File: config.mk
export PLATFORM = ihp-sg13g2
export DESIGN_NAME = car_trip_computer_flat
export DESIGN_NICKNAME = d
export VERILOG_FILES = /design/src/rtl/car_trip_computer_if.sv /design/src/rtl/car_trip_computer.sv /design/src/flat_wrapper.sv
export SDC_FILE = /design/constraint.sdc
export NUM_CORES = 1
export LEC_CHECK = 0
export BUFFER_PORTS_ARGS = -buffer_cell sg13g2_buf_2
export CAP_MARGIN = 20
export CORE_MARGIN = 20
export CORE_UTILIZATION = 40
export CTS_CLUSTER_DIAMETER = 150
export DETAILED_ROUTE_END_ITERATION = 10
export GPL_TIMING_DRIVEN = 0
export SLEW_MARGIN = 20
export SYNTH_ARGS = -nofsm -noshare
export SYNTH_HDL_FRONTEND = slang
export SYNTH_SLANG_ARGS = --single-unit
File: constraint.sdc
create_clock -name clock -period 2.7 [get_ports clock]
set_input_delay 0.405 -clock clock [delete_from_list [all_inputs] [get_ports clock]]
set_output_delay 0.405 -clock clock [all_outputs]
set_load 0.01 [all_outputs]
File: src/rtl/car_trip_computer_if.sv
// Signal bundle between the gear/speed controller side and the trip computer.
// There is no valid/ready handshake on this bus: speed, gear and trip_clear
// are sampled on every rising clock edge, and every trip computer output is a
// register that reflects the inputs sampled at the previous edge.
interface car_trip_computer_if #(
   parameter int DIST_W  = 16,
   parameter int SHIFT_W = 8
);
   logic [6:0]         speed;
   logic [1:0]         gear;
   logic               trip_clear;
   logic [DIST_W-1:0]  odometer;
   logic [DIST_W-1:0]  trip_dist;
   logic [6:0]         max_speed;
   logic [SHIFT_W-1:0] shift_count;
   logic               overspeed;
   logic               gear_fault;

   // Producer of speed/gear/trip_clear, consumer of the trip results.
   modport master (
      output speed, gear, trip_clear,
      input  odometer, trip_dist, max_speed, shift_count, overspeed, gear_fault
   );

   // The trip computer itself.
   modport slave (
      input  speed, gear, trip_clear,
      output odometer, trip_dist, max_speed, shift_count, overspeed, gear_fault
   );
endinterface

File: src/rtl/car_trip_computer.sv
// Car trip computer: integrates speed into odometer and trip distance,
// records peak trip speed, counts gear shifts, flags illegal gear codes and
// raises a debounced overspeed alarm with release hysteresis.
// UNIT_DIV must be >= 128 so that at most one distance unit accrues per cycle,
// OVER_OFF must be below OVER_ON, and HOLD must be at least 1.
module car_trip_computer #(
   parameter int UNIT_DIV = 200,
   parameter int DIST_W   = 16,
   parameter int OVER_ON  = 70,
   parameter int OVER_OFF = 65,
   parameter int HOLD     = 4,
   parameter int SHIFT_W  = 8
) (
   input  logic                 clock,
   input  logic                 reset,
   car_trip_computer_if.slave   bus,
   output logic [1:0]           o_alarm_state
);

   localparam int ACC_W  = $clog2(UNIT_DIV + 128);
   localparam int HOLD_W = $clog2(HOLD + 1);

   localparam logic [ACC_W:0]    L_UNIT     = (ACC_W+1)'(UNIT_DIV);
   localparam logic [HOLD_W-1:0] L_HOLD     = HOLD_W'(HOLD);
   localparam logic [6:0]        L_OVER_ON  = 7'(OVER_ON);
   localparam logic [6:0]        L_OVER_OFF = 7'(OVER_OFF);

   typedef enum logic [1:0] {
      ST_NORMAL  = 2'd0,
      ST_PENDING = 2'd1,
      ST_ALARM   = 2'd2
   } alarm_state_t;

   // Registers
   logic [ACC_W-1:0]   r_acc;
   logic [DIST_W-1:0]  r_odometer;
   logic [DIST_W-1:0]  r_trip_dist;
   logic [6:0]         r_max_speed;
   logic [SHIFT_W-1:0] r_shift_count;
   logic [1:0]         r_prev_gear;
   logic               r_gear_fault;
   alarm_state_t       r_state;
   logic [HOLD_W-1:0]  r_hold_cnt;
   logic               r_overspeed;

   // Combinational helpers
   logic [ACC_W:0]     w_sum;
   logic [ACC_W:0]     w_sum_wrapped;
   logic               w_tick;
   logic [ACC_W-1:0]   w_acc_next;
   logic               w_over_on;
   logic               w_under_off;

   // Speed accumulation: one unit tick whenever the running sum crosses UNIT_DIV.
   always_comb begin
      w_sum         = {1'b0, r_acc} + {{(ACC_W-6){1'b0}}, bus.speed};
      w_sum_wrapped = w_sum - L_UNIT;
      w_tick        = (w_sum >= L_UNIT);
      w_acc_next    = w_tick ? w_sum_wrapped[ACC_W-1:0] : w_sum[ACC_W-1:0];
      w_over_on     = (bus.speed >= L_OVER_ON);
      w_under_off   = (bus.speed < L_OVER_OFF);
   end

   // Distance: odometer wraps, trip distance saturates; trip_clear wins over a tick for trip only.
   always_ff @(posedge clock) begin
      if (reset) begin
         r_acc       <= '0;
         r_odometer  <= '0;
         r_trip_dist <= '0;
      end else begin
         r_acc <= bus.trip_clear ? '0 : w_acc_next;
         if (w_tick) begin
            r_odometer <= r_odometer + 1'b1;
         end
         if (bus.trip_clear) begin
            r_trip_dist <= '0;
         end else if (w_tick && (r_trip_dist != '1)) begin
            r_trip_dist <= r_trip_dist + 1'b1;
         end
      end
   end

   // Peak speed since the last trip clear; a clear restarts the peak at the current speed.
   always_ff @(posedge clock) begin
      if (reset) begin
         r_max_speed <= '0;
      end else if (bus.trip_clear) begin
         r_max_speed <= bus.speed;
      end else if (bus.speed > r_max_speed) begin
         r_max_speed <= bus.speed;
      end
   end

   // Gear tracking: gear 0 is a sticky fault and is ignored for shift counting.
   always_ff @(posedge clock) begin
      if (reset) begin
         r_prev_gear   <= 2'd1;
         r_shift_count <= '0;
         r_gear_fault  <= 1'b0;
      end else if (bus.gear == 2'd0) begin
         r_gear_fault <= 1'b1;
      end else if (bus.gear != r_prev_gear) begin
         r_prev_gear <= bus.gear;
         if (r_shift_count != '1) begin
            r_shift_count <= r_shift_count + 1'b1;
         end
      end
   end

   // Overspeed alarm FSM; overspeed is registered together with each state transition.
   always_ff @(posedge clock) begin
      if (reset) begin
         r_state     <= ST_NORMAL;
         r_hold_cnt  <= '0;
         r_overspeed <= 1'b0;
      end else begin
         case (r_state)
            ST_NORMAL: begin
               if (w_over_on) begin
                  if (HOLD == 1) begin
                     r_state     <= ST_ALARM;
                     r_hold_cnt  <= '0;
                     r_overspeed <= 1'b1;
                  end else begin
                     r_state    <= ST_PENDING;
                     r_hold_cnt <= HOLD_W'(1);
                  end
               end
            end
            ST_PENDING: begin
               if (w_over_on) begin
                  if ((r_hold_cnt + 1'b1) == L_HOLD) begin
                     r_state     <= ST_ALARM;
                     r_hold_cnt  <= '0;
                     r_overspeed <= 1'b1;
                  end else begin
                     r_hold_cnt <= r_hold_cnt + 1'b1;
                  end
               end else begin
                  r_state    <= ST_NORMAL;
                  r_hold_cnt <= '0;
               end
            end
            ST_ALARM: begin
               // Speeds in [OVER_OFF, OVER_ON) keep the alarm up (hysteresis band).
               if (w_under_off) begin
                  r_state     <= ST_NORMAL;
                  r_overspeed <= 1'b0;
               end
            end
            default: begin
               r_state     <= ST_NORMAL;
               r_hold_cnt  <= '0;
               r_overspeed <= 1'b0;
            end
         endcase
      end
   end

   assign bus.odometer    = r_odometer;
   assign bus.trip_dist   = r_trip_dist;
   assign bus.max_speed   = r_max_speed;
   assign bus.shift_count = r_shift_count;
   assign bus.overspeed   = r_overspeed;
   assign bus.gear_fault  = r_gear_fault;
   assign o_alarm_state   = r_state;

endmodule
File: src/flat_wrapper.sv
// flat-port wrapper written by rule: the top's interface ports become plain ports
module car_trip_computer_flat 
#(
   parameter int UNIT_DIV = 200,
   parameter int DIST_W   = 16,
   parameter int OVER_ON  = 70,
   parameter int OVER_OFF = 65,
   parameter int HOLD     = 4,
   parameter int SHIFT_W  = 8
)
  (clock, reset, o_alarm_state, bus_speed, bus_gear, bus_trip_clear, bus_odometer, bus_trip_dist, bus_max_speed, bus_shift_count, bus_overspeed, bus_gear_fault);
  car_trip_computer_if #(.DIST_W(DIST_W), .SHIFT_W(SHIFT_W)) bus_i ();
  input  logic clock;
  input  logic reset;
  output logic [1:0] o_alarm_state;
  input wire logic [$bits(bus_i.speed)-1:0] bus_speed;
  input wire logic [$bits(bus_i.gear)-1:0] bus_gear;
  input wire logic [$bits(bus_i.trip_clear)-1:0] bus_trip_clear;
  output wire logic [$bits(bus_i.odometer)-1:0] bus_odometer;
  output wire logic [$bits(bus_i.trip_dist)-1:0] bus_trip_dist;
  output wire logic [$bits(bus_i.max_speed)-1:0] bus_max_speed;
  output wire logic [$bits(bus_i.shift_count)-1:0] bus_shift_count;
  output wire logic [$bits(bus_i.overspeed)-1:0] bus_overspeed;
  output wire logic [$bits(bus_i.gear_fault)-1:0] bus_gear_fault;
  assign bus_i.speed = bus_speed;
  assign bus_i.gear = bus_gear;
  assign bus_i.trip_clear = bus_trip_clear;
  assign bus_odometer = bus_i.odometer;
  assign bus_trip_dist = bus_i.trip_dist;
  assign bus_max_speed = bus_i.max_speed;
  assign bus_shift_count = bus_i.shift_count;
  assign bus_overspeed = bus_i.overspeed;
  assign bus_gear_fault = bus_i.gear_fault;
  car_trip_computer #(.UNIT_DIV(UNIT_DIV), .DIST_W(DIST_W), .OVER_ON(OVER_ON), .OVER_OFF(OVER_OFF), .HOLD(HOLD), .SHIFT_W(SHIFT_W)) u_core (.clock(clock), .reset(reset), .bus(bus_i), .o_alarm_state(o_alarm_state));
endmodule
==> results of run 1 <==
[per-stage QoR]
stage                     cell area (µm²)  TNS [ns]  hold slack, ns  worst slack (ns)  total power, mW
final                                8420         0           0.230             0.136             2.29
after global placement               7800         0           0.267             0.285             1.52
after floorplan                      7270         0           0.254             0.621             1.48
after detailed placement             7940     -6.64           0.264            -0.379             1.53
after CTS                            8410         0           0.214            0.0511             2.31
after global routing                 8420         0           0.207           0.00704             2.38
[per-layer routing]
layer   track usage (%)  wire [µm]  vias up
Metal1                -          -     1798
Metal2             17.6       7640     1483
Metal3             9.35       5560       56
Metal4                0        271        0
Metal5                0          0        -
[worst min-delay path by stage]
stage,end,slack [ns],depth (start not counted)
after global routing,u_core.r_prev_gear[0]$_SDFFE_PP1P_,0.21,2
after global placement,u_core.r_hold_cnt[2]$_SDFFE_PP0P_,0.27,2
after CTS,u_core.r_prev_gear[0]$_SDFFE_PP1P_,0.21,2
after detailed placement,u_core.r_hold_cnt[2]$_SDFFE_PP0P_,0.26,2
after floorplan,u_core.r_hold_cnt[2]$_SDFFE_PP0P_,0.25,2
final,u_core.r_prev_gear[0]$_SDFFE_PP1P_,0.23,2
[timing repair]
item	in CTS	in global routing
setup buffers	0	1
hold buffers	0	0
endpoints found under the setup margin	13	15
gates resized for setup	1	2
pin swaps	0	1
[power by group]
group,switching (mW),internal [mW],total (mW)
logic,0.106,0.0732,0.179
registers,0.0125,1.33,1.34
clock network,0.307,0.463,0.771
[registers in the layout, summed over array words and instances (netlist names)]
| register | count |
|---|---|
| u_core.bus.odometer | 16 |
| u_core.bus.trip_dist | 16 |
| u_core.r_acc | 9 |
| u_core.bus.shift_count | 8 |
| u_core.bus.max_speed | 7 |
| u_core.r_hold_cnt | 3 |
| u_core.o_alarm_state | 2 |
| u_core.r_prev_gear | 2 |
| u_core.bus.gear_fault | 1 |
| u_core.bus.overspeed | 1 |
[final cells by class]
class	instances	area, µm²	share of cell area (%)
repair buffers	78	677	8.03
inverters	26	142	1.68
clock inverters	15	81.6	0.969
plain buffers	27	308	3.66
tie cells	65	472	5.60
flip-flops and latches	65	3180	37.8
multi-input cells	322	3170	37.6
clock buffers	17	392	4.65
[worst register-to-register path: cells and delay by family (launching register included)]
family | cells | stage delay [ns]
buf+inv | 7 | 0.88
simple gates | 5 | 0.64
compound gates | 4 | 0.52
flops | 1 | 0.21
xor+xnor | 1 | 0.13
[layout by cell type (no fill, tap or decap), types with 5 or more instances in the layout]
master and count:
a21o_1 5, a21oi_1 32, a221oi_1 6, a22oi_1 5
and2_1 15, and3_1 5, buf_1 35, buf_2 63
buf_8 19, dfrbpq_1 65, inv_1 41, nand2_1 28
nand2b_1 16, nand3_1 21, nand4_1 12, nor2_1 66
nor2b_1 9, nor3_1 14, o21ai_1 23, or3_1 5
tiehi 65, xnor2_1 14, xor2_1 26
[cells by family (layout without fill, tap and decap cells)]
kind of cell / Yosys count / count (layout) / synth area share, %
AO/OA/AOI/OAI: 71 / 71 / 10.3
XOR/XNOR: 40 / 40 / 8.53
buffers and inverters: 53 / 163 / 6.61
flip-flops: 65 / 65 / 46.8
multiplexers: 3 / 3 / 0.799
other: 1 / 65 / 0.107
AND/OR/NAND/NOR: 208 / 208 / 26.9
==> flow_summary.json, run 1 <==
{
  "vias": 3337,
  "ys_seq_area_share_pct": 46.8,
  "max_slew_margin_pct": 87.9,
  "n_tap_cell": 0,
  "critPathCaptureType": "flip-flop",
  "arrival_ns": 2.77,
  "hp-class": "in -> reg",
  "ys_seq_elements": 65,
  "syn_inst": 441,
  "place.gp.congestion": 0.505,
  "yosys_warnings": 1,
  "die_x_um": 170,
  "n_antenna_cell": 0,
  "drc_errors": 0,
  "fp-row-count": 33,
  "fmax_ghz": 0.390,
  "cts_tree": "built",
  "fp.dieH_um": 170,
  "clk_pin_slew_ns": 0.03,
  "io_pins": 63,
  "r2r_slack_ns": 0.21,
  "status": "finished, violations left",
  "reg2regPathDepth": 17,
  "crit_required_ns": 2.91,
  "synthTopCellsByArea": "dfrbpq_1, nor2_1, xor2_1",
  "period_needed_ns": 2.56,
  "synth_ff_type": "dfrbpq_1",
  "io_buffers": 58,
  "drive_above_1_share_pct": 14.8,
  "timing.rr.start": "u_core.r_acc[1]$_SDFF_PP0_",
  "dp_hpwl_um": 10600,
  "synth_most_common_cell": "nor2_1",
  "synthToLayoutAreaGrowth_pct": 23.7,
  "hold_start": "bus_gear[1]",
  "cap_violations": 0,
  "grt_pass1_vias": 3268,
  "grt_pass1_wl_um": 21200,
  "viasPerCell": 5.43,
  "drtIter0Drc": 158,
  "antenna_found_initial": 0,
  "fillers": 967,
  "first_pass_iters": 4,
  "crit_chain": "buf_16 -> buf_1 -> a22oi_1 -> o21ai_1 -> buf_2 -> a221oi_1 -> nor4_1 -> nor4_2 -> buf_8 -> buf_1 -> a221oi_1 -> nand4_1 -> buf_4 -> buf_2 -> buf_8 -> buf_2 -> nand4_1 -> xor2_1 -> nor2_1",
  "totalWireLength_um": 13500,
  "grt_max_degree": 17,
  "synthesis.area_um2": 6810,
  "yosys.area.top_type_share_pct": 46.8,
  "globalRouteTotalUtil_pct": 6.48,
  "synth_cell_types": 34,
  "clk_latency_ns": 0.33,
  "crit_family": "buffers and inverters",
  "yosys.area.top_type": "dfrbpq_1",
  "rr_endpoint": "u_core.bus.trip_dist[13]$_SDFFE_PP0P_",
  "p_leak_nw": 522,
  "placed_cells": 582,
  "cp-startpoint": "bus_speed[1]",
  "fin_cells": 615,
  "cts_sinks": 65,
  "nets": 614,
  "ir_drop_uv": 6940,
  "final_antenna_net_count": 0,
  "violations": "max-fanout violations",
  "finalSetupViolCount": 0,
  "start_kind": "input port",
  "critPathMaxStageDelay_ns": 0.21,
  "rsz0062_at_grt": "no",
  "endpoint": "u_core.bus.trip_dist[13]$_SDFFE_PP0P_",
  "die_area_um2": 29100,
  "cts-root-buf": "buf_4",
  "numCtsBuffers": 17,
  "cp_common_cell": "buf_2",
  "hold_viol": 0,
  "power.density_nw_per_um2": 272,
  "post_drt_wl_per_cell_um": 21.9,
  "final_core_util_pct": 51.9,
  "crit_buf_inv": 9,
  "finClkSkew_ns": 0.00477,
  "core_area_um2": 16200,
  "drv_fanout": 1,
  "critical_path.max_fanout": 8,
  "crit_cells": 19,
  "slew_viol_final": 0,
  "start_util_pct": 42.0,
  "period_share_pct": 95.0,
  "clk_path_buf_depth": 2,
  "crit_type": "in -> reg",
  "yosys-top-cells-count": "nor2_1, dfrbpq_1, a21oi_1, nand2_1",
  "avgSynthCellArea_um2": 15.4,
  "htreeDepth": 4,
  "grt.overflow.total": 0,
  "cpMaxStageDelayCell": "a221oi_1",
  "worstMarginPinSlew_ns": 0.304
}
Note: power is estimated with default switching activity, not from simulation.
==> run 2: changes to the inputs <==
==> constraint.sdc (replaced) <==
create_clock -name clock -period 2.8 [get_ports clock]
set_input_delay 0.42 -clock clock [delete_from_list [all_inputs] [get_ports clock]]
set_output_delay 0.42 -clock clock [all_outputs]
set_load 0.01 [all_outputs]
==> flow_summary.json, run 2 (synthesis results as in run 1) <==
{
  "max_slew_margin_pct": 87.9,
  "numCtsBuffers": 17,
  "post_drt_wl_per_cell_um": 21.9,
  "die_area_um2": 29100,
  "clk_path_buf_depth": 2,
  "rsz0062_at_grt": "no",
  "worstMarginPinSlew_ns": 0.304,
  "drtIter0Drc": 159,
  "layout_commonest_cell": "nor2_1",
  "fp-row-count": 33,
  "crit_family": "buffers and inverters",
  "preCtsSetupSlack_ns": -0.294,
  "metal2_usage_pct": 17.6,
  "drive_above_1_share_pct": 14.5,
  "hold_viol": 0,
  "synthToLayoutAreaGrowth_pct": 23.7,
  "status": "finished, violations left",
  "timing.rr.start": "u_core.r_acc[1]$_SDFF_PP0_",
  "cpMaxStageDelayCell": "a221oi_1",
  "arrival_ns": 2.85,
  "period_needed_ns": 2.64,
  "slew_viol_final": 0,
  "violations": "max-fanout violations",
  "crit_required_ns": 3.01,
  "clk_pin_slew_ns": 0.03,
  "period_share_pct": 94.4,
  "ir_drop_uv": 6690,
  "io_pins": 63,
  "critPathCaptureType": "flip-flop",
  "first_pass_iters": 4,
  "core_area_um2": 16200,
  "grt_max_degree": 17,
  "viasPerCell": 5.43,
  "cts_sinks": 65,
  "start_util_pct": 42.0,
  "critPathMaxStageDelay_ns": 0.21,
  "fmax_ghz": 0.379,
  "finClkSkew_ns": 0.00478,
  "cts_tree": "built",
  "p_leak_nw": 522,
  "clk_latency_ns": 0.33,
  "die_x_um": 170,
  "crit_buf_inv": 9,
  "n_antenna_cell": 0,
  "cp_common_cell": "buf_1",
  "fin_ws_ns": 0.158,
  "crit_type": "in -> reg",
  "hold_start": "bus_gear[1]",
  "grt_use_metal4_pct": 0,
  "globalRouteTotalUtil_pct": 6.48,
  "drc_errors": 0,
  "start_kind": "input port",
  "place.gp.congestion": 0.505,
  "cp-startpoint": "bus_speed[1]",
  "nets": 614,
  "cts-root-buf": "buf_4",
  "io_buffers": 58,
  "crit_chain": "buf_16 -> buf_1 -> a22oi_1 -> o21ai_1 -> buf_2 -> a221oi_1 -> nor4_1 -> nor4_2 -> buf_8 -> buf_1 -> a221oi_1 -> nand4_1 -> buf_4 -> buf_2 -> buf_8 -> buf_1 -> nand4_1 -> xor2_1 -> nor2_1",
  "grt.overflow.total": 0,
  "hp-class": "in -> reg",
  "totalWireLength_um": 13500,
  "htreeDepth": 4,
  "final_cell_mix": "nor2_1, dfrbpq_1, tiehi",
  "cap_violations": 0,
  "finalSetupViolCount": 0,
  "drv_fanout": 1,
  "cts_hold_buf": 0,
  "p_total_mw": 2.21,
  "final_antenna_net_count": 0,
  "power.density_nw_per_um2": 263,
  "critical_path.max_fanout": 8,
  "fp.dieH_um": 170,
  "n_tap_cell": 0,
  "tns_ns": 0,
  "dp_hpwl_um": 10600,
  "grt_pass1_vias": 3268,
  "grt_pass1_wl_um": 21200,
  "antenna_found_initial": 0,
  "grt-busiest-layer": "Metal2",
  "vias": 3338,
  "grtUsagemetal3_pct": 9.35
}
run 2: cell count changes in the layout (fill, tap and decap cells not counted):
cell / before / now
buf_1: 35 / 37
buf_2: 63 / 61
run 2: what timing repair did:
item,CTS,global route
gates resized for setup,0,1
setup endpoints to repair,0,15
setup buffers,0,1
run 2: final timing paths:
| kind | end | slack [ns] | cells past startpoint |
|---|---|---|---|
| worst max-delay path | u_core.bus.trip_dist[13]$_SDFFE_PP0P_ | 0.16 | 19 |
| worst min-delay path | u_core.r_prev_gear[0]$_SDFFE_PP1P_ | 0.24 | 2 |
| worst min register to register | u_core.r_hold_cnt[2]$_SDFFE_PP0P_ | 0.27 | 2 |
| worst max register to register | u_core.bus.trip_dist[13]$_SDFFE_PP0P_ | 0.25 | 17 |
run 2: stage by stage:
| stage | cells | util (%) | hold WS [ns] | cell area [µm²] |
|---|---|---|---|---|
| finish | 615 | 51.9 | 0.242 | 8420 |
| global route | 615 | 51.9 | 0.222 | 8420 |
| floorplan | 505 | - | 0.254 | 7270 |
| detailed placement | 582 | 48.9 | 0.264 | 7940 |
| CTS | 614 | 51.8 | 0.229 | 8410 |
| global placement | 563 | 48.1 | 0.267 | 7800 |
run 2: per-layer routing:
layer | routed length [µm] | part of all wire [%]
Metal5 | 0 | 0
Metal4 | 275 | 2.0
Metal3 | 5560 | 41
Metal2 | 7630 | 57
run 2: area by class of cell:
class	instances	area (µm²)
clock buffers	17	392
fillers	967	7810
flip-flops and latches	65	3180
clock inverters	15	81.6
plain buffers	27	308
repair buffers	78	673
tie cells	65	472
multi-input cells	322	3170
inverters	26	142
run 2: report_power, final:
part / total, mW / internal, mW / switching (mW)
clock network: 0.743 / 0.446 / 0.296
logic: 0.173 / 0.0703 / 0.102
registers: 1.29 / 1.28 / 0.0120
total: 2.21 / 1.80 / 0.411
run 2: worst register-to-register path: cells and delay by family, from the launching register on:
family                 cells  stage delay, ns
XOR/XNOR                   1            0.13
buffers and inverters      7            0.92
flip-flops                 1            0.21
AND/OR/NAND/NOR            5            0.66
AO/OA/AOI/OAI              4            0.52
